[src/rtl/mux_rr_arbiter.sv]
// Round-robin arbiter that drives the s1/s0 select pins of a shared 4:1 mux.
// Optional forced release after HOLD_MAX cycles: define MUXARB_TIMEOUT_EN.
module mux_rr_arbiter #(
    parameter int HOLD_MAX = 8,
    parameter int CW       = 8
) (
    input  logic       clk,
    input  logic       rst_n,
    input  logic [3:0] req,
    input  logic       done,
    output logic [3:0] gnt,
    output logic       s1,
    output logic       s0,
    output logic       busy,
    output logic       timeout
);

    if (HOLD_MAX < 1 || HOLD_MAX > 255 || (1 << CW) <= HOLD_MAX) begin : g_bad_params
        $error("mux_rr_arbiter: HOLD_MAX must be 1..255 and fit in CW bits");
    end

    typedef enum logic [1:0] {
        IDLE  = 2'd0,
        GRANT = 2'd1,
        GAP   = 2'd2
    } state_t;

    state_t     state_q, state_d;
    logic [3:0] gnt_q, gnt_d;
    logic [1:0] sel_q, sel_d;
    logic [1:0] last_q, last_d;
    logic       busy_q, busy_d;
    logic       timeout_q, timeout_d;
    logic [1:0] pick, idx;
    logic       found;
    logic       hold_hit;
    logic       release_now;

`ifdef MUXARB_TIMEOUT_EN
    logic [CW-1:0] cnt_q;

    // Counter restarts while idle, so it reads 0 on the first GRANT cycle.
    always_ff @(posedge clk or negedge rst_n) begin
        if (!rst_n) begin
            cnt_q <= '0;
        end else if (state_q == IDLE) begin
            cnt_q <= '0;
        end else if (state_q == GRANT && cnt_q != CW'(HOLD_MAX)) begin
            cnt_q <= cnt_q + 1'b1;
        end
    end

    assign hold_hit = (cnt_q == CW'(HOLD_MAX - 1));
`else
    assign hold_hit = 1'b0;
`endif

    // First requester found searching upward from the one after last grant.
    always_comb begin
        pick  = 2'd0;
        idx   = 2'd0;
        found = 1'b0;
        for (int i = 1; i <= 4; i++) begin
            idx = last_q + 2'(i);
            if (!found && req[idx]) begin
                pick  = idx;
                found = 1'b1;
            end
        end
    end

    assign release_now = (state_q == GRANT) && (done || !req[last_q] || hold_hit);

    always_ff @(posedge clk or negedge rst_n) begin
        if (!rst_n) begin
            state_q   <= IDLE;
            gnt_q     <= 4'b0000;
            sel_q     <= 2'd0;
            last_q    <= 2'd3;
            busy_q    <= 1'b0;
            timeout_q <= 1'b0;
        end else begin
            state_q   <= state_d;
            gnt_q     <= gnt_d;
            sel_q     <= sel_d;
            last_q    <= last_d;
            busy_q    <= busy_d;
            timeout_q <= timeout_d;
        end
    end

    always_comb begin
        state_d = state_q;
        case (state_q)
            IDLE:    if (found) state_d = GRANT;
            GRANT:   if (release_now) state_d = GAP;
            GAP:     state_d = IDLE;
            default: state_d = IDLE;
        endcase
    end

    // Select lines keep their value on release so the mux output stays put.
    always_comb begin
        gnt_d     = gnt_q;
        sel_d     = sel_q;
        last_d    = last_q;
        busy_d    = busy_q;
        timeout_d = 1'b0;
        case (state_q)
            IDLE: begin
                if (found) begin
                    gnt_d  = 4'b0001 << pick;
                    sel_d  = pick;
                    last_d = pick;
                    busy_d = 1'b1;
                end
            end
            GRANT: begin
                if (release_now) begin
                    gnt_d     = 4'b0000;
                    busy_d    = 1'b0;
                    timeout_d = hold_hit && !done && req[last_q];
                end
            end
            default: begin
                gnt_d  = 4'b0000;
                busy_d = 1'b0;
            end
        endcase
    end

    assign gnt     = gnt_q;
    assign s1      = sel_q[1];
    assign s0      = sel_q[0];
    assign busy    = busy_q;
    assign timeout = timeout_q;

endmodule

[config.mk]
export PLATFORM = asap7
export DESIGN_NAME = mux_rr_arbiter
export DESIGN_NICKNAME = d
export VERILOG_FILES = /design/src/rtl/mux_rr_arbiter.sv
export SDC_FILE = /design/constraint.sdc
export NUM_CORES = 1
export LEC_CHECK = 0
export BUFFER_PORTS_ARGS = -buffer_cell BUFx2_ASAP7_75t_R
export CAP_MARGIN = 20
export CORE_AREA = 3 3 7.4 7.6
export CORNER = TC
export CTS_BUF_LIST = BUFx8_ASAP7_75t_R
export DETAILED_ROUTE_END_ITERATION = 12
export DIE_AREA = 0 0 10.4 10.6
export PLACE_DENSITY = 0.93
export SETUP_SLACK_MARGIN = 10.0
export SLEW_MARGIN = 20
export SYNTH_ARGS = -nofsm -noshare
export SYNTH_HDL_FRONTEND = slang
export SYNTH_SLANG_ARGS = --single-unit
[constraint.sdc]
# times in ps, capacitances in fF
create_clock -name clk -period 340 [get_ports clk]
set_input_delay 34 -clock clk [delete_from_list [all_inputs] [get_ports clk]]
set_output_delay 34 -clock clk [all_outputs]
set_load 5 [all_outputs]
**Word level (Yosys, flattened, before mapping)**

Index checks and enable logic that the tools add are counted.
W data, S select, Z words.

- Eq/ne operators: 3
- Add/subtract/negate cells: 3
- Reductions and logical operators: 12
- Order comparisons: 4
- Shift-type cells: 1
- Muxes and demuxes: 25

Operator list:

| kind | number |
|---|---|
| $lt A2 B3 Y1 const B | 4 |
| $mux W2 | 6 |
| $mux W1 | 10 |
| $bmux W1 S2 | 4 |
| $mux W4 | 2 |
| $pmux W4 S2 | 1 |
| $add A2 B2 Y2 const B | 2 |
| $logic_and A1 B1 Y1 | 4 |
| $logic_not A1 Y1 | 4 |
| $ne A2 B2 Y1 const B | 2 |
| $pmux W2 S2 | 1 |
| $reduce_and A2 Y1 | 2 |
| $shl A1 B2 Y4 const A | 1 |
| $add A2 B1 Y2 const B | 1 |
| $eq A2 B1 Y1 const B | 1 |
| $logic_not A2 Y1 | 1 |
| $pmux W1 S2 | 1 |
| $logic_or A1 B1 Y1 | 1 |

- Output and inout port bits: 8
- Input bits: 7
- Register bits: 11

**Longest topological paths before layout**

Gate-level depths: netlist of run 1.

- Depth after elaboration: 16
- Gate-level depth with buffers: 5
- Depth with buffers taken out: 4

**Worst setup path before layout of run 1**

Ideal clock, no wire load.

- Kind: register to register
- Start: register last_q[0]
- End: register gnt_q[0] (netlist: gnt[0])
- Setup time: 21.8 ps
- Setup slack: 124.7 ps
- Clock period less this slack: 215.3 ps
- Arrival: 193.5 ps
- Cell stages (with the launch flop): 5
- Cells stage by stage: DFFASRHQNx1 INVx1 AO211x2 AO31x2 AO33x2

- Cells in the longest elaborated chain, start to end: 16

Ends and longest elaborated chain:

| item | RTL line | RTL |
|---|---|---|
| start, declared | 31 | `logic [1:0] last_q, last_d;` |
| start signal, assigned | 86 | `last_q <= last_d;` |
| $add A2 B1 Y2 | 64 | `idx = last_q + 2'(i);` |
| $bmux W1 S2 | 65 | `if (!found && req[idx]) begin` |
| $mux W1 (implied by the code) | 65 |  |
| $mux W1 | 65 |  |
| $logic_not A1 Y1 | 65 |  |
| $logic_and A1 B1 Y1 | 65 |  |
| $mux W1 | 65 |  |
| $logic_not A1 Y1 | 65 |  |
| $logic_and A1 B1 Y1 | 65 |  |
| $mux W1 | 65 |  |
| $logic_not A1 Y1 | 65 |  |
| $logic_and A1 B1 Y1 | 65 |  |
| $mux W2 | 65 |  |
| $shl A1 B2 Y4 | 112 | `gnt_d = 4'b0001 << pick;` |
| $mux W4 | 111 | `if (found) begin` |
| $pmux W4 S2 | 109 | `case (state_q)` |
| end signal, assigned | 84 | `gnt_q <= gnt_d;` |
| end, declared | 29 | `logic [3:0] gnt_q, gnt_d;` |

Several ways; a longest one is shown, not always the timed one. The select of a mux whose other input is x is not followed.
A chain may end at the register's enable or synchronous reset.

**Worst setup path after layout of run 1**

- Start: register last_q[1]
- End: register gnt_q[1] (netlist: gnt[1])

Same word-level chain as after synthesis.

==> reports/qor.txt, run 1 <==
Status: complete, no violations
CTS buffer count: 3
Endpoint class of the critical path: flip-flop
Max FO, Critical Path: 9
Die W: 10.4 um
HP Class: in2async
FMAX: 4010 MHz
Reg clk slew, reported paths: 11 ps
Post-cts sizing count: 0
Clock sinks: 10
Top post-synthesis cells by count: 11 x INVx1, 10 x DFFASRHQNx1, 8 x AND2x2
Initial DRC Count: 28
Seq cells post-synth: 10
Clock power frac: 19.9%
Unrepaired setup endpoints after global routing: false
CP Data Arrival Time: 287 ps
Primary FF master, synth: DFFASRHQNx1
Total Routing Usage GR: 2.53%
CTS tree: built
Synth Instances: 76
Placed cell area: 12.6 um2
Fin crit share: 73.3%
Final Hold Violating Endpoints: 0
Post-DR wirelength/cell: 1.64 um
P_leak: 8.42 nW
# nets final: 106
M4 wire length: 27 um
Share of layout cells above drive strength 1: 48.0%
Combinational power share: 51.9%
Fill count: 89
Max Clock Skew: 1.19 ps
Vias in the first global route: 691
Worst setup SP type: flip-flop
I/O Pins: 15
PwrDens: 20000 nW/um2
VDD IR max: 6430 uV
Global-route wire length before repair: 346 um
Largest net degree at the start of global routing: 11
Final period demand of the worst path: 249 ps
CTS H-tree depth: 1
CP top delay family: compound AO/OA/AOI/OAI gates
Yosys top cell area share: 35.0%
Initial Util: 57.3%
Post-CTS Setup Bufs: 0
Area leader, netlist: DFFASRHQNx1
Die area: 110 um2
Max Used Layer: M5
Max Cap Viol: 0
Finished Cell Area: 13.4 um2
Seq pwr share: 28.2%
M3 wire length: 98 um
Vias: 736
Worst path buffer plus inverter count: 1
Synth warn: 1
Crit-path max cell delay: 91 ps
Total grt overflow: 0
Post-Syn Area: 10.8 um2
Number of detailed-route iterations in the first pass: 3
DRC Markers: 0
Sw Ratio: 40.9%
Int Power: 158 uW
Core ar.: 18.9 um2
Most frequent cell after synthesis: INVx1
Synth area leaders: DFFASRHQNx1 35%, AND2x2 6.5%, INVx1 4.4%, AO211x2 4.3%, AO31x2 4.3%
Setup violators final: 0
DRT antenna net count: 0
Slew @ Worst Pin: 96.4 ps
NetSw: 110 uW
Seq/Total Area, Yosys: 35.0%
WP data required: 378 ps
Sum Neg Setup Slack: 0 ps
Row count: 16
Slew HR: 69.9%
Post-DP HPWL: 176 um
Slowest cell on the critical path: DFFASRHQNx1
IO Port Bufs: 13
Slew Viols, Final: 0
CTS max path bufs: 2
Post-synth cell types: 32
Drt total wl: 213 um
Critical path class: reg2reg
Routability cong.: 0.476
Die Height: 10.6 um
Antenna cells: 0
Syn avg cell area: 0.143 um2
DRT M2 WL: 72 um
Root Buffer: BUFx8
Critical-path cell list: INVx2 -> AO21x1 -> AO221x1 -> AO32x2
FFs w/ async S/R, synth: 100%
Latest clock arrival within the worst-skew pair: 43 ps
Area grow syn2layout: 23.4%
Vias per cell: 5.66
metrics by stage:
| stage | total power [mW] | hold WS [ps] | util [%] | cells | setup WS, ps |
|---|---|---|---|---|---|
| after CTS | 0.269 | 8.81 | 70.8 | 130 | 92.7 |
| final | 0.268 | 8.63 | 70.8 | 130 | 90.6 |
| after global routing | 0.278 | 9.90 | 70.8 | 130 | 86.6 |
| after detailed placement | 0.216 | 37.7 | 66.7 | 125 | 89.7 |
| after global placement | 0.214 | 38.0 | 66.7 | 125 | 96.5 |
| after floorplan | 0.197 | 7.33 | - | 85 | 125 |
timing repair:
action	in CTS	in global routing
setup endpoints to repair	0	0
endpoints found under the hold margin	10	0
hold buffers	1	0
layer usage:
metal | track usage, % | vias to the layer above
M1 | - | 293
M2 | 4.83 | 393
M3 | 4.33 | 40
M4 | 1.51 | 10
M5 | 1.88 | 0
M6 | 0 | 0
M7 | 0 | -
area by class of cell:
class,instances,area [um2],area share (%)
repair buffers,14,1.02,7.63
clock buffers,4,0.700,5.23
tie cells,11,0.481,3.60
well taps,32,0.933,6.98
multi-input cells,46,5.85,43.7
inverters,13,0.598,4.47
flip-flops and latches,10,3.79,28.4
cell families (layout without fill, tap and decap cells):
kind of cell	Yosys count	count (layout)	synth area share, %
simple gates	24	24	23.4
buf+inv	18	31	10.2
flops	10	10	35.0
other cells	2	11	0.808
compound gates	22	22	30.6
sequential cells by signal (all words and copies together), names as in the netlist:
signal   cells
last_q       2
sel_q        2
gnt          4
state_q      2
final timing paths:
path	start	to	slack, ps	cells past startpoint
hold reg to reg	gnt[0]$_DFFE_PN0P_	gnt[0]$_DFFE_PN0P_	77	2
hold / removal	rst_n	state_q[0]$_DFFE_PN0P_	9	2
min in group clk	done	state_q[0]$_DFFE_PN0P_	26	4
max in group asynchronous	rst_n	last_q[1]$_DFFE_PN1P_	301	2
setup reg to reg	last_q[1]$_DFFE_PN1P_	gnt[1]$_DFFE_PN0P_	91	4
setup / recovery	last_q[1]$_DFFE_PN1P_	gnt[1]$_DFFE_PN0P_	91	4
power groups by stage:
stage	Sequential [mW]	Clock, mW	Combinational, mW
final	0.0756	0.0532	0.139
after global routing	0.0771	0.0547	0.146
after CTS	0.0757	0.0532	0.140
after detailed placement	0.0766	0	0.140
after global placement	0.0759	0	0.138
after floorplan	0.0620	0	0.135
layout by cell type, fill, tap and decap left out, drive strengths merged, types with 2 or more instances in the layout:
master / n
AND2: 9
AND3: 4
AO21: 6
AO211: 2
AO31: 2
AO32: 4
AOI221: 2
BUF: 18
DFFASRHQN: 10
INV: 13
NAND2: 4
NAND3: 2
NOR2: 2
TIEHI: 10
(Power assumes the default switching activity.)
==> inputs of run 2 (changes only) <==
--- a/config.mk
+++ b/config.mk
@@ -7,12 +7,12 @@
 export LEC_CHECK = 0
 export BUFFER_PORTS_ARGS = -buffer_cell BUFx2_ASAP7_75t_R
 export CAP_MARGIN = 20
-export CORE_AREA = 3 3 7.4 7.6
+export CORE_AREA = 3 3 7.5 7.7
 export CORNER = TC
 export CTS_BUF_LIST = BUFx8_ASAP7_75t_R
 export DETAILED_ROUTE_END_ITERATION = 12
-export DIE_AREA = 0 0 10.4 10.6
-export PLACE_DENSITY = 0.93
+export DIE_AREA = 0 0 10.5 10.7
+export PLACE_DENSITY = 0.9
 export SETUP_SLACK_MARGIN = 10.0
 export SLEW_MARGIN = 20
 export SYNTH_ARGS = -nofsm -noshare
==> constraint.sdc (replaced) <==
# times in ps, capacitances in fF
create_clock -name clk -period 240 [get_ports clk]
set_input_delay 24 -clock clk [delete_from_list [all_inputs] [get_ports clk]]
set_output_delay 24 -clock clk [all_outputs]
set_load 5 [all_outputs]
==> reports/qor.txt, run 2 (synthesis results as in run 1) <==
Status: complete, no violations
Drt total wl: 230 um
Post-DR wirelength/cell: 1.70 um
Antenna cells: 0
Reg clk slew, reported paths: 11 ps
Pre-CTS WS: 9.97 ps
Critical path class: reg2reg
Crit-path max cell delay: 58 ps
FMAX: 4520 MHz
Clock sinks: 10
Vias: 797
Most common library cell in the layout ignoring fill and taps: BUFx2
Die Height: 10.7 um
Number of flip-flops under the largest register name: 4
Leading cell types in the layout, fill and taps excluded: 16 x BUFx2, 11 x INVx1, 10 x DFFASRHQNx1, 10 x TIEHIx1, 8 x AND2x2
Setup violators final: 0
Share of layout cells above drive strength 1: 50.5%
Largest net degree at the start of global routing: 10
CTS max path bufs: 2
Final period demand of the worst path: 221 ps
Max Clock Skew: 0.937 ps
Final Hold Violating Endpoints: 0
Post-cts sizing count: 0
HP Class: in2async
PwrDens: 27800 nW/um2
Latest clock arrival within the worst-skew pair: 42 ps
Area grow syn2layout: 26.9%
Slew @ Worst Pin: 75.1 ps
CTS tree: built
Initial Util: 56.6%
Max FO, Critical Path: 6
Vias in the first global route: 754
Post-DP HPWL: 174 um
Finished Cell Area: 13.7 um2
Endpoint class of the critical path: flip-flop
WP data required: 276 ps
Slowest cell on the critical path: DFFASRHQNx1
Number of detailed-route iterations in the first pass: 4
Worst setup SP type: flip-flop
CP Data Arrival Time: 257 ps
Reg2reg start: last_q[1]$_DFFE_PN1P_
Fin crit share: 92.2%
Placed cell area: 12.9 um2
I/O Pins: 15
IO Port Bufs: 13
Die W: 10.5 um
Total Routing Usage GR: 2.53%
Slew Viols, Final: 0
Core ar.: 19.1 um2
CTS H-tree depth: 1
Max Cap Viol: 0
# nets final: 112
DRC Markers: 0
Total grt overflow: 0
Sum Neg Setup Slack: 0 ps
Routability cong.: 0.491
Final WS setup: 18.7 ps
Vias per cell: 5.90
Slew HR: 76.5%
Die area: 112 um2
Initial DRC Count: 52
VDD IR max: 8620 uV
Worst setup path startpoint: last_q[1]$_DFFE_PN1P_
Row count: 16
Unrepaired setup endpoints after global routing: false
DRT antenna net count: 0
P_leak: 8.89 nW
Final core utilization: 71.9%
Critical-path cell list: BUFx6f -> AND2x4 -> AO21x1 -> AO221x1 -> AO32x2
Root Buffer: BUFx8
Reg2reg path depth: 5
CTS buffer count: 3
Global-route wire length before repair: 354 um
-- run 2: stage by stage --
step	hold WS, ps	cells	total power [mW]
after floorplan	-2.67	85	0.279
after global placement	27.8	128	0.313
after detailed placement	27.9	128	0.315
after CTS	11.6	135	0.384
after global routing	13.7	135	0.395
final	11.6	135	0.382
-- run 2: cell type report --
type	count	area (um2)
clock buffers	3	0.525
fillers	101	5.38
inverters	13	0.598
multi-input cells	46	5.85
flip-flops and latches	10	3.79
well taps	32	0.933
tie cells	11	0.481
repair buffers	20	1.57
-- run 2: timing repair --
action                                  CTS  global route
hold buffers                              3             0
endpoints found under the setup margin    2             0
setup buffers                             1             0
hold endpoints to repair                 10             0
-- run 2: final timing paths --
| path | endpoint | slack, ps |
|---|---|---|
| max in group asynchronous | state_q[1]$_DFFE_PN0P_ | 182 |
| min | gnt[2]$_DFFE_PN0P_ | 12 |
| max | gnt[3]$_DFFE_PN0P_ | 19 |
| min in group clk | state_q[0]$_DFFE_PN0P_ | 18 |
| max reg2reg | gnt[3]$_DFFE_PN0P_ | 19 |
| min reg2reg | gnt[2]$_DFFE_PN0P_ | 77 |
-- run 2: power by group --
group | internal, mW | total (mW) | switching [mW]
clock | 0.0422 | 0.0592 | 0.0170
sequential | 0.0776 | 0.0927 | 0.0151
combinational | 0.104 | 0.230 | 0.126
total | 0.224 | 0.382 | 0.158
-- run 2: routing by layer --
layer | vias to the layer above | routed length, um | GRT usage (%)
M1 | 304 | - | -
M2 | 435 | 82 | 4.82
M3 | 50 | 106 | 4.70
M4 | 8 | 27 | 1.21
M5 | 0 | 13 | 1.72
M6 | 0 | 0 | 0
M7 | - | 0 | 0
-- run 2: critical path, delay by kind of cell, from the launching register on --
kind	cells	cell delay (ps)
buffers and inverters	1	25
and+or+nand+nor	1	20
DFF	1	58
AOI/OAI and AO/OA	3	111
==> inputs of run 3 (changes only) <==
--- a/config.mk
+++ b/config.mk
@@ -7,12 +7,14 @@
 export LEC_CHECK = 0
 export BUFFER_PORTS_ARGS = -buffer_cell BUFx2_ASAP7_75t_R
 export CAP_MARGIN = 20
-export CORE_AREA = 3 3 7.5 7.7
+export CELL_PAD_IN_SITES_DETAIL_PLACEMENT = 1
+export CELL_PAD_IN_SITES_GLOBAL_PLACEMENT = 1
+export CORE_AREA = 3 3 8.1 8.3
 export CORNER = TC
 export CTS_BUF_LIST = BUFx8_ASAP7_75t_R
 export DETAILED_ROUTE_END_ITERATION = 12
-export DIE_AREA = 0 0 10.5 10.7
-export PLACE_DENSITY = 0.9
+export DIE_AREA = 0 0 11.1 11.3
+export PLACE_DENSITY = 0.89
 export SETUP_SLACK_MARGIN = 10.0
 export SLEW_MARGIN = 20
 export SYNTH_ARGS = -nofsm -noshare
==> reports/qor.txt, run 3 (synthesis results as in run 1) <==
HP Class: in2async
Max Clock Skew: 1.01 ps
Leading cell types in the layout, fill and taps excluded: 16 x BUFx2, 11 x INVx1, 10 x DFFASRHQNx1, 10 x TIEHIx1, 8 x AND2x2
Slew HR: 77.2%
Status: complete, no violations
Setup violators final: 0
DRT antenna net count: 0
Global-route wire length before repair: 394 um
Initial Util: 43.9%
Critical-path cell list: BUFx6f -> AND2x4 -> AO21x1 -> AO221x1 -> AO32x2
Seq pwr share: 23.7%
Int Power: 238 uW
CTS max path bufs: 2
Drt total wl: 249 um
Slew Viols, Final: 0
Max FO, Critical Path: 7
Die Height: 11.3 um
Vias per cell: 5.53
Die area: 125 um2
Sum Neg Setup Slack: 0 ps
Number of flip-flops under the largest register name: 4
Reg clk slew, reported paths: 11 ps
Sw Ratio: 40.2%
CTS H-tree depth: 1
Post-DR wirelength/cell: 1.78 um
Die W: 11.1 um
Combinational power share: 57.4%
Largest net degree at the start of global routing: 10
Total grt overflow: 0
Final period demand of the worst path: 224 ps
Worst path buffer plus inverter count: 1
Finished Cell Area: 14.0 um2
Number of detailed-route iterations in the first pass: 2
Crit-path max cell delay: 60 ps
# nets final: 112
Max Cap Viol: 0
Most common library cell in the layout ignoring fill and taps: BUFx2
Slew @ Worst Pin: 73.0 ps
Clock power frac: 18.9%
Slowest cell on the critical path: DFFASRHQNx1
Worst setup SP type: flip-flop
Unrepaired setup endpoints after global routing: false
IO Port Bufs: 13
WP data required: 277 ps
Clock sinks: 10
Initial DRC Count: 15
Root Buffer: BUFx8
Endpoint class of the critical path: flip-flop
Area grow syn2layout: 29.6%
Antenna cells: 0
CTS buffer count: 3
PwrDens: 28300 nW/um2
Critical path class: reg2reg
Final Hold Violating Endpoints: 0
NetSw: 160 uW
Total Routing Usage GR: 2.53%
Share of layout cells above drive strength 1: 51.0%
DRC Markers: 0
Vias: 774
I/O Pins: 15
CP top delay family: compound AO/OA/AOI/OAI gates
Placed cell area: 13.0 um2
P_leak: 9.13 nW
VDD IR max: 8980 uV
Hold WS: 7.73 ps
FMAX: 4470 MHz
Post-cts sizing count: 0
CTS tree: built
Vias in the first global route: 792
Latest clock arrival within the worst-skew pair: 42 ps
Routability cong.: 0.467
Row count: 18
CP Data Arrival Time: 261 ps
Post-DP HPWL: 205 um
Fin crit share: 93.2%
Core ar.: 24.7 um2
==> run 3: cell types whose count changed in the layout (fill, tap and decap cells not counted) <==
cell	previous run	this run
BUFx8	3	4
==> run 3: final timing paths <==
| kind | to | startpoint | cells past startpoint | slack, ps |
|---|---|---|---|---|
| worst min register to register | gnt[0]$_DFFE_PN0P_ | gnt[0]$_DFFE_PN0P_ | 2 | 79 |
| worst max-delay path | gnt[1]$_DFFE_PN0P_ | last_q[1]$_DFFE_PN1P_ | 5 | 16 |
| worst max register to register | gnt[1]$_DFFE_PN0P_ | last_q[1]$_DFFE_PN1P_ | 5 | 16 |
| worst min-delay path | state_q[0]$_DFFE_PN0P_ | rst_n | 3 | 8 |
| min in group clk | state_q[0]$_DFFE_PN0P_ | done | 4 | 19 |
| max in group asynchronous | gnt[1]$_DFFE_PN0P_ | rst_n | 4 | 186 |
==> run 3: worst register-to-register path, stage delays in order (launching register included) <==
cell and delay [ps]:
DFFASRHQNx1 60, BUFx6f 26, AND2x4 22, AO21x1 28, AO221x1 42, AO32x2 41
==> run 3: per-layer routing <==
metal | vias to the layer above | track usage (%) | wire length (um) | share of wire (%)
M6 | 0 | 0 | 0 | 0
M2 | 427 | 4.96 | 96 | 39
M5 | 0 | 1.80 | 15 | 6.0
M3 | 34 | 4.87 | 117 | 47
M4 | 8 | 0.734 | 19 | 7.6
M1 | 305 | - | - | -
M7 | - | 0 | 0 | 0
==> run 3: what timing repair did <==
action | CTS | global route
setup endpoints to repair | 5 | 0
endpoints found under the hold margin | 10 | 0
hold buffers | 3 | 0
setup buffers | 1 | 0
==> run 3: metrics by stage <==
stage	cells	util [%]	worst slack [ps]	power, mW
floorplan	85	-	24.7	0.279
global placement	132	52.6	8.93	0.313
detailed placement	132	52.6	3.59	0.318
CTS	140	56.9	19.5	0.401
global route	140	56.9	12.9	0.414
finish	140	56.9	16.3	0.398
==> run 3: final cells by class <==
class	instances	area [um2]
flip-flops and latches	10	3.79
fillers	183	10.6
well taps	36	1.05
inverters	13	0.598
repair buffers	20	1.57
clock buffers	4	0.700
multi-input cells	46	5.85
tie cells	11	0.481
==> run 3: power by group through the flow <==
stage	logic, mW	clock network [mW]	registers [mW]
after floorplan	0.192	0	0.0879
after global placement	0.214	0	0.0988
after detailed placement	0.218	0	0.0998
after CTS	0.231	0.0758	0.0942
after global routing	0.240	0.0784	0.0959
final	0.228	0.0753	0.0942
